File: src/rtl/pid_err_diff.sv
// Error / difference front end for the incremental PID datapath.
// Ports: clk, rst_n (sync, active-low), clr, in_valid/in_ready,
//   setpoint/feedback (W, unsigned), out_valid/out_ready,
//   e0 (W+1), d1 (W+2), d2 (W+3) signed, primed.
module pid_err_diff #(
    parameter int W = 16
) (
    input  logic           clk,
    input  logic           rst_n,
    input  logic           clr,
    input  logic           in_valid,
    output logic           in_ready,
    input  logic [W-1:0]   setpoint,
    input  logic [W-1:0]   feedback,
    output logic           out_valid,
    input  logic           out_ready,
    output logic [W:0]     e0,
    output logic [W+1:0]   d1,
    output logic [W+2:0]   d2,
    output logic           primed
);

    // Stage 1 holds one raw error sample.
    logic         s1_valid;
    logic [W:0]   s1_e;

    // Error history e(k-1), e(k-2) and count of real samples in it.
    logic [W:0]   e1;
    logic [W:0]   e2;
    logic [1:0]   hist_cnt;

    logic         adv;
    logic         in_xfer;
    logic         flush;

    logic [W:0]   e_new;
    logic [W+1:0] d1_next;
    logic [W+2:0] d2_next;

    assign flush    = !rst_n || clr;
    assign adv      = s1_valid && (!out_valid || out_ready);
    assign in_ready = rst_n && !clr && (!s1_valid || adv);
    assign in_xfer  = in_valid && in_ready;

    // Zero-extend to W+1 so the subtraction is exact.
    assign e_new = {1'b0, setpoint} - {1'b0, feedback};

    // Sign-extended full-width differences; widths chosen so
    // none of these can overflow for any pair of W-bit inputs.
    assign d1_next = {s1_e[W], s1_e} - {e1[W], e1};
    assign d2_next = {{2{s1_e[W]}}, s1_e}
                   - {e1[W], e1, 1'b0}
                   + {{2{e2[W]}}, e2};

    always_ff @(posedge clk) begin
        if (flush) begin
            s1_valid <= 1'b0;
            s1_e     <= '0;
        end else if (in_xfer) begin
            s1_valid <= 1'b1;
            s1_e     <= e_new;
        end else if (adv) begin
            s1_valid <= 1'b0;
        end
    end

    always_ff @(posedge clk) begin
        if (flush) begin
            out_valid <= 1'b0;
            e0        <= '0;
            d1        <= '0;
            d2        <= '0;
            primed    <= 1'b0;
            e1        <= '0;
            e2        <= '0;
            hist_cnt  <= '0;
        end else if (adv) begin
            out_valid <= 1'b1;
            e0        <= s1_e;
            d1        <= d1_next;
            d2        <= d2_next;
            // Both history taps are real once two samples preceded this one.
            primed    <= (hist_cnt == 2'd2);
            e2        <= e1;
            e1        <= s1_e;
            if (hist_cnt != 2'd2)
                hist_cnt <= hist_cnt + 2'd1;
        end else if (out_ready) begin
            out_valid <= 1'b0;
        end
    end

endmodule

File: config.mk
export PLATFORM = asap7
export DESIGN_NAME = pid_err_diff
export DESIGN_NICKNAME = d
export VERILOG_FILES = /design/src/rtl/pid_err_diff.sv
export SDC_FILE = /design/constraint.sdc
export NUM_CORES = 1
export LEC_CHECK = 0
export ABC_AREA = 1
export BUFFER_PORTS_ARGS = -buffer_cell BUFx3_ASAP7_75t_R
export CORE_AREA = 2 2 18.5 18.7
export CORNER = TC
export CTS_CLUSTER_DIAMETER = 15
export DETAILED_ROUTE_END_ITERATION = 16
export DIE_AREA = 0 0 20.5 20.7
export MAX_ROUTING_LAYER = M5
export SLEW_MARGIN = 20
export SYNTH_ARGS = -nofsm -noshare
export SYNTH_HDL_FRONTEND = slang
export SYNTH_SLANG_ARGS = --single-unit
File: constraint.sdc
# times in ps, capacitances in fF
create_clock -name clk -period 570 [get_ports clk]
set_clock_uncertainty 10 [all_clocks]
set_input_delay 114 -clock clk [delete_from_list [all_inputs] [get_ports clk]]
set_output_delay 114 -clock clk [all_outputs]
set_load 2 [all_outputs]
==> results of run 1 <==
-- registers in the layout, indices dropped and copies added, names as in the netlist --
name       count
s1_valid       1
d2            19
s1_e          17
out_valid      1
d1            18
e2            17
hist_cnt       2
e1            17
primed         1
-- power by group --
group / internal (uW) / total, uW / switching [uW]
Clock: 45.9 / 116 / 69.9
Sequential: 200 / 207 / 7.02
Combinational: 105 / 211 / 106
-- cells in the mapped netlist, drive strengths merged --
library cell / count / area, um2
AND3: 8 / 0.816
NAND2: 35 / 3.12
AOI21: 67 / 7.81
MAJ: 2 / 0.262
AOI221: 1 / 0.204
BUF: 24 / 1.75
AO221: 3 / 0.437
XNOR2: 26 / 4.20
FA: 22 / 4.49
OA21: 93 / 9.49
NOR2: 47 / 4.23
INV: 145 / 6.58
AND2: 50 / 4.37
OR2: 4 / 0.350
AO22: 2 / 0.262
AND4: 1 / 0.102
OA211: 4 / 0.467
OAI22: 1 / 0.146
XOR2: 48 / 7.81
DFFHQN: 93 / 27.1
NAND3: 1 / 0.160
AO32: 7 / 0.816
NOR3: 1 / 0.160
OR3: 7 / 0.612
OAI21: 21 / 2.45
AO21: 67 / 5.88
-- cell usage in the layout (no fill, tap or decap), types with 3 or more instances in the layout --
cell type,count
INVx3,5
AO21x1,66
OAI21x1,21
NOR2x1,45
XNOR2x2,24
XOR2x1,8
OR2x2,4
FAx1,22
INVx2,9
INVx1,132
BUFx3,96
OA21x2,93
AND3x1,7
BUFx4,9
AO32x1,7
OA211x2,4
AO221x1,3
NAND2x1,34
DFFHQNx1,93
OR3x1,7
XOR2x2,40
AND2x2,50
AOI21x1,67
-- area by class of cell --
cell class / count / area (um2)
fill: 1402 / 164
multi-input combinational: 518 / 58.7
sequential: 93 / 27.1
timing repair buffer: 97 / 8.54
inverter: 145 / 6.60
tap: 122 / 3.56
clock buffer: 12 / 1.36
clock inverter: 4 / 0.350
-- kinds of logic (layout without fill, tap and decap cells) --
family / count (synthesis) / in the layout / synth area share, %
xor+xnor: 74 / 74 / 12.8
compound gates: 266 / 266 / 29.7
flops: 93 / 93 / 28.8
fa+ha+maj: 24 / 24 / 5.05
simple gates: 154 / 154 / 14.8
buf+inv: 169 / 258 / 8.85
-- routing by layer --
metal	GRT usage [%]	wire length, um	part of all wire [%]	vias to the layer above
M7	-	0	0	-
M6	-	0	0	0
M5	1.59	58	3.1	0
M4	1.92	154	8.2	49
M3	9.75	810	43	228
M2	13.5	846	45	3383
M1	-	-	-	2602
-- per-stage QoR --
step                hold slack (ps)  util (%)  total power, uW  instance area (um2)
global route                   45.3      39.3              554                  106
finish                         42.1      39.3              533                  106
floorplan                      41.4         -              399                 94.1
global placement               43.6      38.6              427                  104
detailed placement             43.7      38.6              428                  104
CTS                            43.2      39.3              538                  106
-- how the worst max path moves through the flow --
stage | end | slack, ps
finish | d2[9]$_SDFFE_PP0P_ | 133
global route | d2[9]$_SDFFE_PP0P_ | 115
CTS | d2[9]$_SDFFE_PP0P_ | 133
detailed placement | s1_e[15]$_SDFFE_PP0P_ | 127
global placement | s1_e[15]$_SDFFE_PP0P_ | 130
floorplan | d2[9]$_SDFFE_PP0P_ | 149
-- worst max-delay path: cells and delay by family, from the launching register on --
| kind | cells | cell delay (ps) |
|---|---|---|
| adders and majority gates | 2 | 114 |
| AOI/OAI and AO/OA | 5 | 130 |
| DFF | 1 | 64 |
| and+or+nand+nor | 1 | 22 |
| xor gates and xnor gates | 1 | 37 |
| buffers and inverters | 2 | 45 |
==> impl_metrics.yaml, run 1 <==
outcome:
  status: "finished, final reports clean"
layout:
  antennaDiodeCount: 0
  area_delta_synth_final_pct: 12.8
  fin_nets: 923
  layout-drive-gt1-share_pct: 40.0
  fin_cells: 991
setup_path:
  end_kind: "flip-flop"
  crit_path_start: "e1[0]$_SDFFE_PP0P_"
  r2r_slack_ps: 133
  arrival_ps: 481
  path_cells: "INVx1 -> FAx1 -> INVx2 -> OAI21x1 -> FAx1 -> NOR2x1 -> OA21x2 -> AO21x2 -> AO21x1 -> XOR2x2 -> OA21x2"
  critical_path_class: "reg -> reg"
  cp-start-kind: "flip-flop"
  slowest_stage: "FAx1"
  r2r-end: "d2[9]$_SDFFE_PP0P_"
  crit_required_ps: 614
  crit_fanout: 4
  reg2reg_from: "e1[0]$_SDFFE_PP0P_"
  rr_worst_depth: 11
  cpPeakStageDelay_ps: 76
clock_network:
  cts_buffers: 9
  cts_root_buf: "BUFx4"
  cts.sinks: 93
  hold_buffers: 0
  clkTransAtPathRegs_ps: 30
  cts_tree: "built"
  cts_resized: 0
  clk_latency_ps: 69
  clock_path_buffers: 2
  postCtsSetupRepairBufs: 0
  h-tree-depth: 3
routing:
  vias_per_cell: 6.32
  avgRoutedWirePerCell_um: 1.89
  drt_iter0_drc: 167
  ant_nets: 0
  vias: 6262
  wl_um: 1870
  drt_first_pass_iters: 4
  drc: 0
job:
  drv_cap: 0
synthesis:
  synth-seq-area-share_pct: 28.8
  syn-mean-instance-area_um2: 0.121
  syn_inst: 780
  syn_nets: 839
  synth_cell_types: 35
  synth_warnings: 1
  netlist_area_um2: 94.1
  synth-seq-cells: 93
min_path:
  hold_path_end: "d1[17]$_SDFFE_PP0P_"
  holdPathStages: 1
  hold_start: "d1[17]$_SDFFE_PP0P_"
  hold_path_class: "reg -> reg"
floorplanning:
  ios: 94
  fp.dieW_um: 20.5
  die_h_um: 20.7
  start_util_pct: 34.8
  rows: 61
  dieArea_um2: 424
  fp.coreArea_um2: 270
timing:
  timing.final.ws_setup_ps: 133
  fin_tns_setup_ps: 0
  rsz0062_at_grt: "no"
  fin_crit_ps: 437
  drv_slew: 0
  worstMarginPinSlew_ps: 219
  slew_headroom_pct: 31.6
  fmax_ghz: 2.29
  finalCritPeriodShare_pct: 76.6
  setup_violations: 0
  finalHoldViolCount: 0
placement:
  placed_cells: 975
  place_ws_ps: 127
  dp_hpwl_um: 1520
  numPortBuffers: 93
  gp_congestion: 0.578
global_route:
  grt_usage_pct: 7.09
  grt_pass1_wl_um: 2990
  grt_remaining_overflow: 0
  grt_max_degree: 70
  grt_pass1_vias: 5937
power:
  p_leak_uw: 0.0980
  ir_drop_v: 0.00145
  p_per_area_nw_per_um2: 5020
(Power assumes the default switching activity.)
==> inputs of run 2 (changes only) <==
ABC_AREA = 0   (was 1)
CORE_AREA = 2 2 18.6 18.8   (was 2 2 18.5 18.7)
DIE_AREA = 0 0 20.6 20.8   (was 0 0 20.5 20.7)
clock period = 410 ps   (was 570 ps; I/O delays follow)
==> run 2 against run 1 <==
The run now ends with setup timing unresolved. Worst hold slack worse by 18 ps. Non-clock buffer count rose by 116. Utilization up 3.8 points. Clock power rose by 73%. Final cell count is 7.0% higher. Critical path type unchanged. Highest routed layer unchanged.
==> impl_metrics.yaml, run 2 <==
outcome:
  status: "finished with violations"
  violations: "setup timing"
global_route:
  busiest_layer: "M2"
  grt_usage_pct: 7.37
  grt_pass1_vias: 6325
  use_m4_pct: 1.60
  grt_max_degree: 76
  grt_remaining_overflow: 0
  grt_pass1_wl_um: 3190
  gr-usage-m3_pct: 9.94
  grtUsagem2_pct: 14.5
synthesis:
  synth_area_leader_cell: "DFFHQNx1"
  syn_inst: 743
  yosys.area_share.simple_pct: 19.1
  ys_top_cells_by_count: "102 x INVx1, 93 x DFFHQNx1, 74 x OA211x2"
  synth_xor_area_share_pct: 13.8
  synth_cell_types: 35
  synth_comb_area_leader: "compound AO/OA/AOI/OAI gates"
  syn_nets: 802
  syn-mean-instance-area_um2: 0.127
  synthArstFlopShare_pct: 0
  synth-seq-area-share_pct: 28.8
  yosys-top-cells-area: "DFFHQNx1 29%, OA211x2 9.2%, XOR2x2 7.5%"
  synthFlopType: "DFFHQNx1"
  synth_warnings: 1
  netlist_area_um2: 94.2
  synth-compound-area-share_pct: 21.6
  synth_top_area_share_pct: 28.8
  synth_most_common_cell: "INVx1"
  synth-seq-cells: 93
  yosys.area_share.adder_pct: 9.09
setup_path:
  arrival_ps: 550
  slowest_stage: "DFFHQNx1"
  worst-path-stages: 15
  cp-start-kind: "flip-flop"
  critical_path_class: "reg -> reg"
  crit_path_start: "e1[0]$_SDFFE_PP0P_"
  crit_required_ps: 466
  path_cells: "INVx2 -> BUFx3 -> AND2x4 -> FAx1 -> AO21x1 -> AO21x2 -> AO21x1 -> AND5x1 -> OR5x1 -> NAND3x1 -> MAJx2 -> MAJx2 -> FAx1 -> OR3x1 -> OA211x2"
  crit_fanout: 4
  crit_end: "d1[16]$_SDFFE_PP0P_"
  end_kind: "flip-flop"
  rr_worst_depth: 15
  r2r_slack_ps: -85
  path_delay_family: "simple AND/OR/NAND/NOR gates"
  path_buf_inv: 2
  r2r-end: "d1[16]$_SDFFE_PP0P_"
  cpPeakStageDelay_ps: 61
  reg2reg_from: "e1[0]$_SDFFE_PP0P_"
timing:
  finalCritPeriodShare_pct: 121
  timing.final.ws_setup_ps: -84.6
  slew_headroom_pct: 60.7
  fin_hold_ws_ps: 23.9
  worstMarginPinSlew_ps: 126
  rsz0062_at_grt: "yes"
  drv_slew: 0
  setup_violations: 16
  fin_tns_setup_ps: -723
  finalHoldViolCount: 0
  fmax_ghz: 2.02
  fin_crit_ps: 495
layout:
  layout_common_cells: "207 x BUFx3, 96 x INVx1, 93 x DFFHQNx1"
  largest_reg_flops: 19
  area_delta_synth_final_pct: 24.5
  antennaDiodeCount: 0
  regArea_um2: 27.1
  final_cell_area_um2: 117
  regMostFlops: "d2"
  largestRegisters: "d2 x19, d1 x18"
  final_common_cell: "BUFx3"
  layout-drive-gt1-share_pct: 51.9
  multi_input_comb_area_um2: 60.0
  fin_nets: 992
  fillers: 1414
routing:
  drc: 0
  wl_um: 2030
  drt_iter0_drc: 216
  avgRoutedWirePerCell_um: 1.92
  drt_first_pass_iters: 3
  vias_per_cell: 6.67
  vias: 7075
  ant_nets: 0
power:
  switching_share_pct: 29.9
  p_int_uw: 570
  p_per_area_nw_per_um2: 6940
  p_sw_uw: 244
  pwr-share-comb_pct: 40.2
  pwr-share-seq_pct: 35.1
  p_leak_uw: 0.120
  clock_power_share_pct: 24.7
  ir_drop_v: 0.00414
job:
  drv_cap: 0
floorplanning:
  die_h_um: 20.8
  rows: 61
  start_util_pct: 34.6
  ios: 94
  fp.coreArea_um2: 272
  dieArea_um2: 428
  fp.dieW_um: 20.6
placement:
  numPortBuffers: 93
  dp_hpwl_um: 1610
  gp_congestion: 0.606
  place_ws_ps: -82.0
  placed_area_um2: 113
clock_network:
  cts_root_buf: "BUFx4"
  cts.sinks: 93
  h-tree-depth: 3
  cts_tree: "built"
  cts_buffers: 9
  clk_latency_ps: 69
  hold_buffers: 0
  clkTransAtPathRegs_ps: 33
  clock_path_buffers: 2
min_path:
  hold_path_class: "in -> reg"
[run 2: how the worst min path moves through the flow]
stage | from | endpoint | slack (ps) | cells past startpoint
6_report | in_valid | s1_valid$_SDFFE_PP0P_ | 24 | 2
5_1_grt | in_valid | s1_valid$_SDFFE_PP0P_ | 20 | 2
4_1_cts | in_valid | s1_valid$_SDFFE_PP0P_ | 22 | 2
3_5_place_dp | d2[18]$_SDFFE_PP0P_ | d2[18]$_SDFFE_PP0P_ | 54 | 1
3_3_place_gp | d2[18]$_SDFFE_PP0P_ | d2[18]$_SDFFE_PP0P_ | 53 | 1
2_1_floorplan | d2[18]$_SDFFE_PP0P_ | d2[18]$_SDFFE_PP0P_ | 49 | 1
[run 2: cell families after synthesis]
group	count (synthesis)
xor gates and xnor gates	81
adders and majority gates	53
and+or+nand+nor	200
AOI/OAI and AO/OA	176
DFF	93
buffers and inverters	140
[run 2: stage by stage]
step,util [%],power (uW),instances
6_report,43.1,814,1060
5_1_grt,43.1,840,1060
2_1_floorplan,-,543,743
3_3_place_gp,41.5,615,1027
3_5_place_dp,41.5,616,1027
4_1_cts,42.6,813,1048
[run 2: area by class of cell]
class	count	share of cell area [%]
multi-input combinational	510	51.2
clock buffer	12	1.63
tap	122	3.03
timing repair buffer	213	16.3
sequential	93	23.1
inverter	106	4.17
clock inverter	4	0.497
[run 2: worst register-to-register path, delay by kind of cell (launching register included)]
kind	cells	stage delay, ps
AO/OA/AOI/OAI	4	122
adder cells (fa/ha/maj)	4	111
buffers and inverters	2	36
flip-flops	1	61
AND/OR/NAND/NOR	5	151
[run 2: layer usage]
metal	wire [um]	part of all wire [%]
M2	958	47
M3	868	43
M4	148	7.3
M5	56	2.8
M6	0	0
M7	0	0
[run 2: power by group through the flow]
stage,combinational (uW),clock (uW),sequential (uW)
after floorplan,244,0,299
after global placement,317,0,298
after detailed placement,318,0,298
after CTS,323,203,286
after global routing,343,211,287
final,327,201,286
[run 2: what timing repair did]
| action | 4_1_cts | 5_1_grt |
|---|---|---|
| setup buffers | 6 | 13 |
| gates resized for setup | 3 | 6 |
| pin swaps | 25 | 33 |
| endpoints found under the hold margin | 0 | 0 |
| setup endpoints to repair | 18 | 20 |
==> inputs of run 3 (changes only) <==
CTS_BUF_LIST = BUFx16f_ASAP7_75t_R   (was not set)
==> run 3 against run 2 <==
Die area did not move. Worst setup slack got worse by 0.59 ps. Critical path depth did not move. Global-route usage barely moved. The run still ends with setup timing unresolved.
==> impl_metrics.yaml, run 3 (synthesized netlist as in run 2, its figures left out) <==
outcome:
  status: "finished with violations"
  violations: "setup timing"
global_route:
  grt_usage_pct: 7.41
  gr-usage-m3_pct: 10.0
  busiest_layer: "M2"
  use_m4_pct: 1.89
  grt_pass1_wl_um: 3210
  grt_max_degree: 76
  grtUsagem2_pct: 14.6
  grt_remaining_overflow: 0
  grt_pass1_vias: 6350
setup_path:
  r2r_slack_ps: -85
  crit_path_start: "e1[0]$_SDFFE_PP0P_"
  r2r-end: "d1[16]$_SDFFE_PP0P_"
  rr_worst_depth: 15
  crit_fanout: 3
  reg2reg_from: "e1[0]$_SDFFE_PP0P_"
  end_kind: "flip-flop"
  critical_path_class: "reg -> reg"
  arrival_ps: 528
  cp-start-kind: "flip-flop"
  crit_required_ps: 443
min_path:
  hold_start: "in_valid"
  hold_path_class: "in -> reg"
  hold_path_end: "s1_valid$_SDFFE_PP0P_"
  holdPathStages: 2
clock_network:
  cts_buffers: 9
  cts_tree: "built"
  h-tree-depth: 3
  cts_root_buf: "BUFx16f"
  clk_latency_ps: 52
  clkTransAtPathRegs_ps: 15
  clock_path_buffers: 2
  hold_buffers: 0
  cts.sinks: 93
routing:
  wl_m4_um: 152
  wl_m2_um: 963
  vias_per_cell: 6.67
  wl_um: 2040
  drt_first_pass_iters: 4
  drt_iter0_drc: 188
  dr_wl_m3_um: 877
  ant_nets: 0
  drc: 0
  avgRoutedWirePerCell_um: 1.93
  vias: 7061
timing:
  worstMarginPinSlew_ps: 123
  fmax_ghz: 2.02
  finalCritPeriodShare_pct: 121
  finalHoldViolCount: 0
  drv_slew: 0
  fin_crit_ps: 495
  setup_violations: 17
  timing.final.ws_setup_ps: -85.2
  rsz0062_at_grt: "yes"
  slew_headroom_pct: 61.5
power:
  ir_drop_v: 0.00402
  p_total_uw: 926
  p_per_area_nw_per_um2: 7800
  p_leak_uw: 0.123
layout:
  multi_input_comb_area_um2: 60.0
  layout_common_cells: "206 x BUFx3, 96 x INVx1, 93 x DFFHQNx1"
  largest_reg_flops: 19
  fin_nets: 990
  area_delta_synth_final_pct: 26.0
  final_cell_area_um2: 119
  antennaDiodeCount: 0
  final_common_cell: "BUFx3"
  layout-drive-gt1-share_pct: 51.8
  fillers: 1396
  regArea_um2: 27.1
  postLayoutCoreUtil_pct: 43.6
  largestRegisters: "d2 x19, d1 x18"
  regMostFlops: "d2"
placement:
  placed_area_um2: 113
  numPortBuffers: 93
  dp_hpwl_um: 1610
  gp_congestion: 0.606
floorplanning:
  fp.dieW_um: 20.6
  rows: 61
  ios: 94
  fp.coreArea_um2: 272
  start_util_pct: 34.6
  dieArea_um2: 428
  die_h_um: 20.8
job:
  drv_cap: 0
run 3: what timing repair did:
| action | CTS | global route |
|---|---|---|
| endpoints found under the setup margin | 18 | 20 |
| pin swaps | 32 | 20 |
| gates cloned | 0 | 0 |
| setup buffers | 8 | 9 |
| gates resized for setup | 6 | 2 |
run 3: worst max-delay path, stage by stage, from the launching register on:
cell      delay (ps)
DFFHQNx1          56
INVx2             17
BUFx3             21
AND2x4            19
FAx1              19
AO21x1            29
AO21x2            30
AO21x1            26
AND5x1            28
OR5x1             49
NAND3x1           23
MAJx2             28
MAJx2             25
FAx1              37
OR3x1             31
OA211x2           36
run 3: how the worst max path moves through the flow:
stage | endpoint | slack [ps] | cells past startpoint
3_5_place_dp | d2[15]$_SDFFE_PP0P_ | -82 | 13
3_3_place_gp | d2[15]$_SDFFE_PP0P_ | -78 | 13
4_1_cts | d1[16]$_SDFFE_PP0P_ | -83 | 15
2_1_floorplan | d2[15]$_SDFFE_PP0P_ | -93 | 12
6_report | d1[16]$_SDFFE_PP0P_ | -85 | 15
5_1_grt | d1[16]$_SDFFE_PP0P_ | -101 | 15
run 3: final cells by class:
class / count / area share (%)
Tap cell: 122 / 3.00
Clock inverter: 5 / 0.540
Sequential cell: 93 / 22.8
Inverter: 106 / 4.11
Clock buffer: 11 / 2.97
Timing Repair Buffer: 211 / 15.9
Multi-Input combinational cell: 510 / 50.6
run 3: metrics by stage:
step / std cells / hold WS, ps / setup TNS (ps) / worst slack, ps
floorplan: 743 / 49.0 / -627 / -92.7
global placement: 1027 / 53.4 / -805 / -77.6
detailed placement: 1027 / 53.8 / -857 / -82.0
CTS: 1050 / 45.8 / -676 / -82.9
global route: 1058 / 46.4 / -1005 / -101
finish: 1058 / 45.5 / -760 / -85.2
run 3: power breakdown:
part / internal [uW] / leakage, uW / switching (uW)
sequential: 283 / 0.0205 / 7.84
combinational: 192 / 0.0962 / 133
clock: 190 / 0.00613 / 121
run 3: routing by layer:
layer / vias to the layer above / part of all wire (%)
M7: - / 0
M6: 0 / 0
M5: 0 / 2.4
M4: 49 / 7.4
M3: 320 / 43
M2: 3821 / 47
M1: 2871 / -
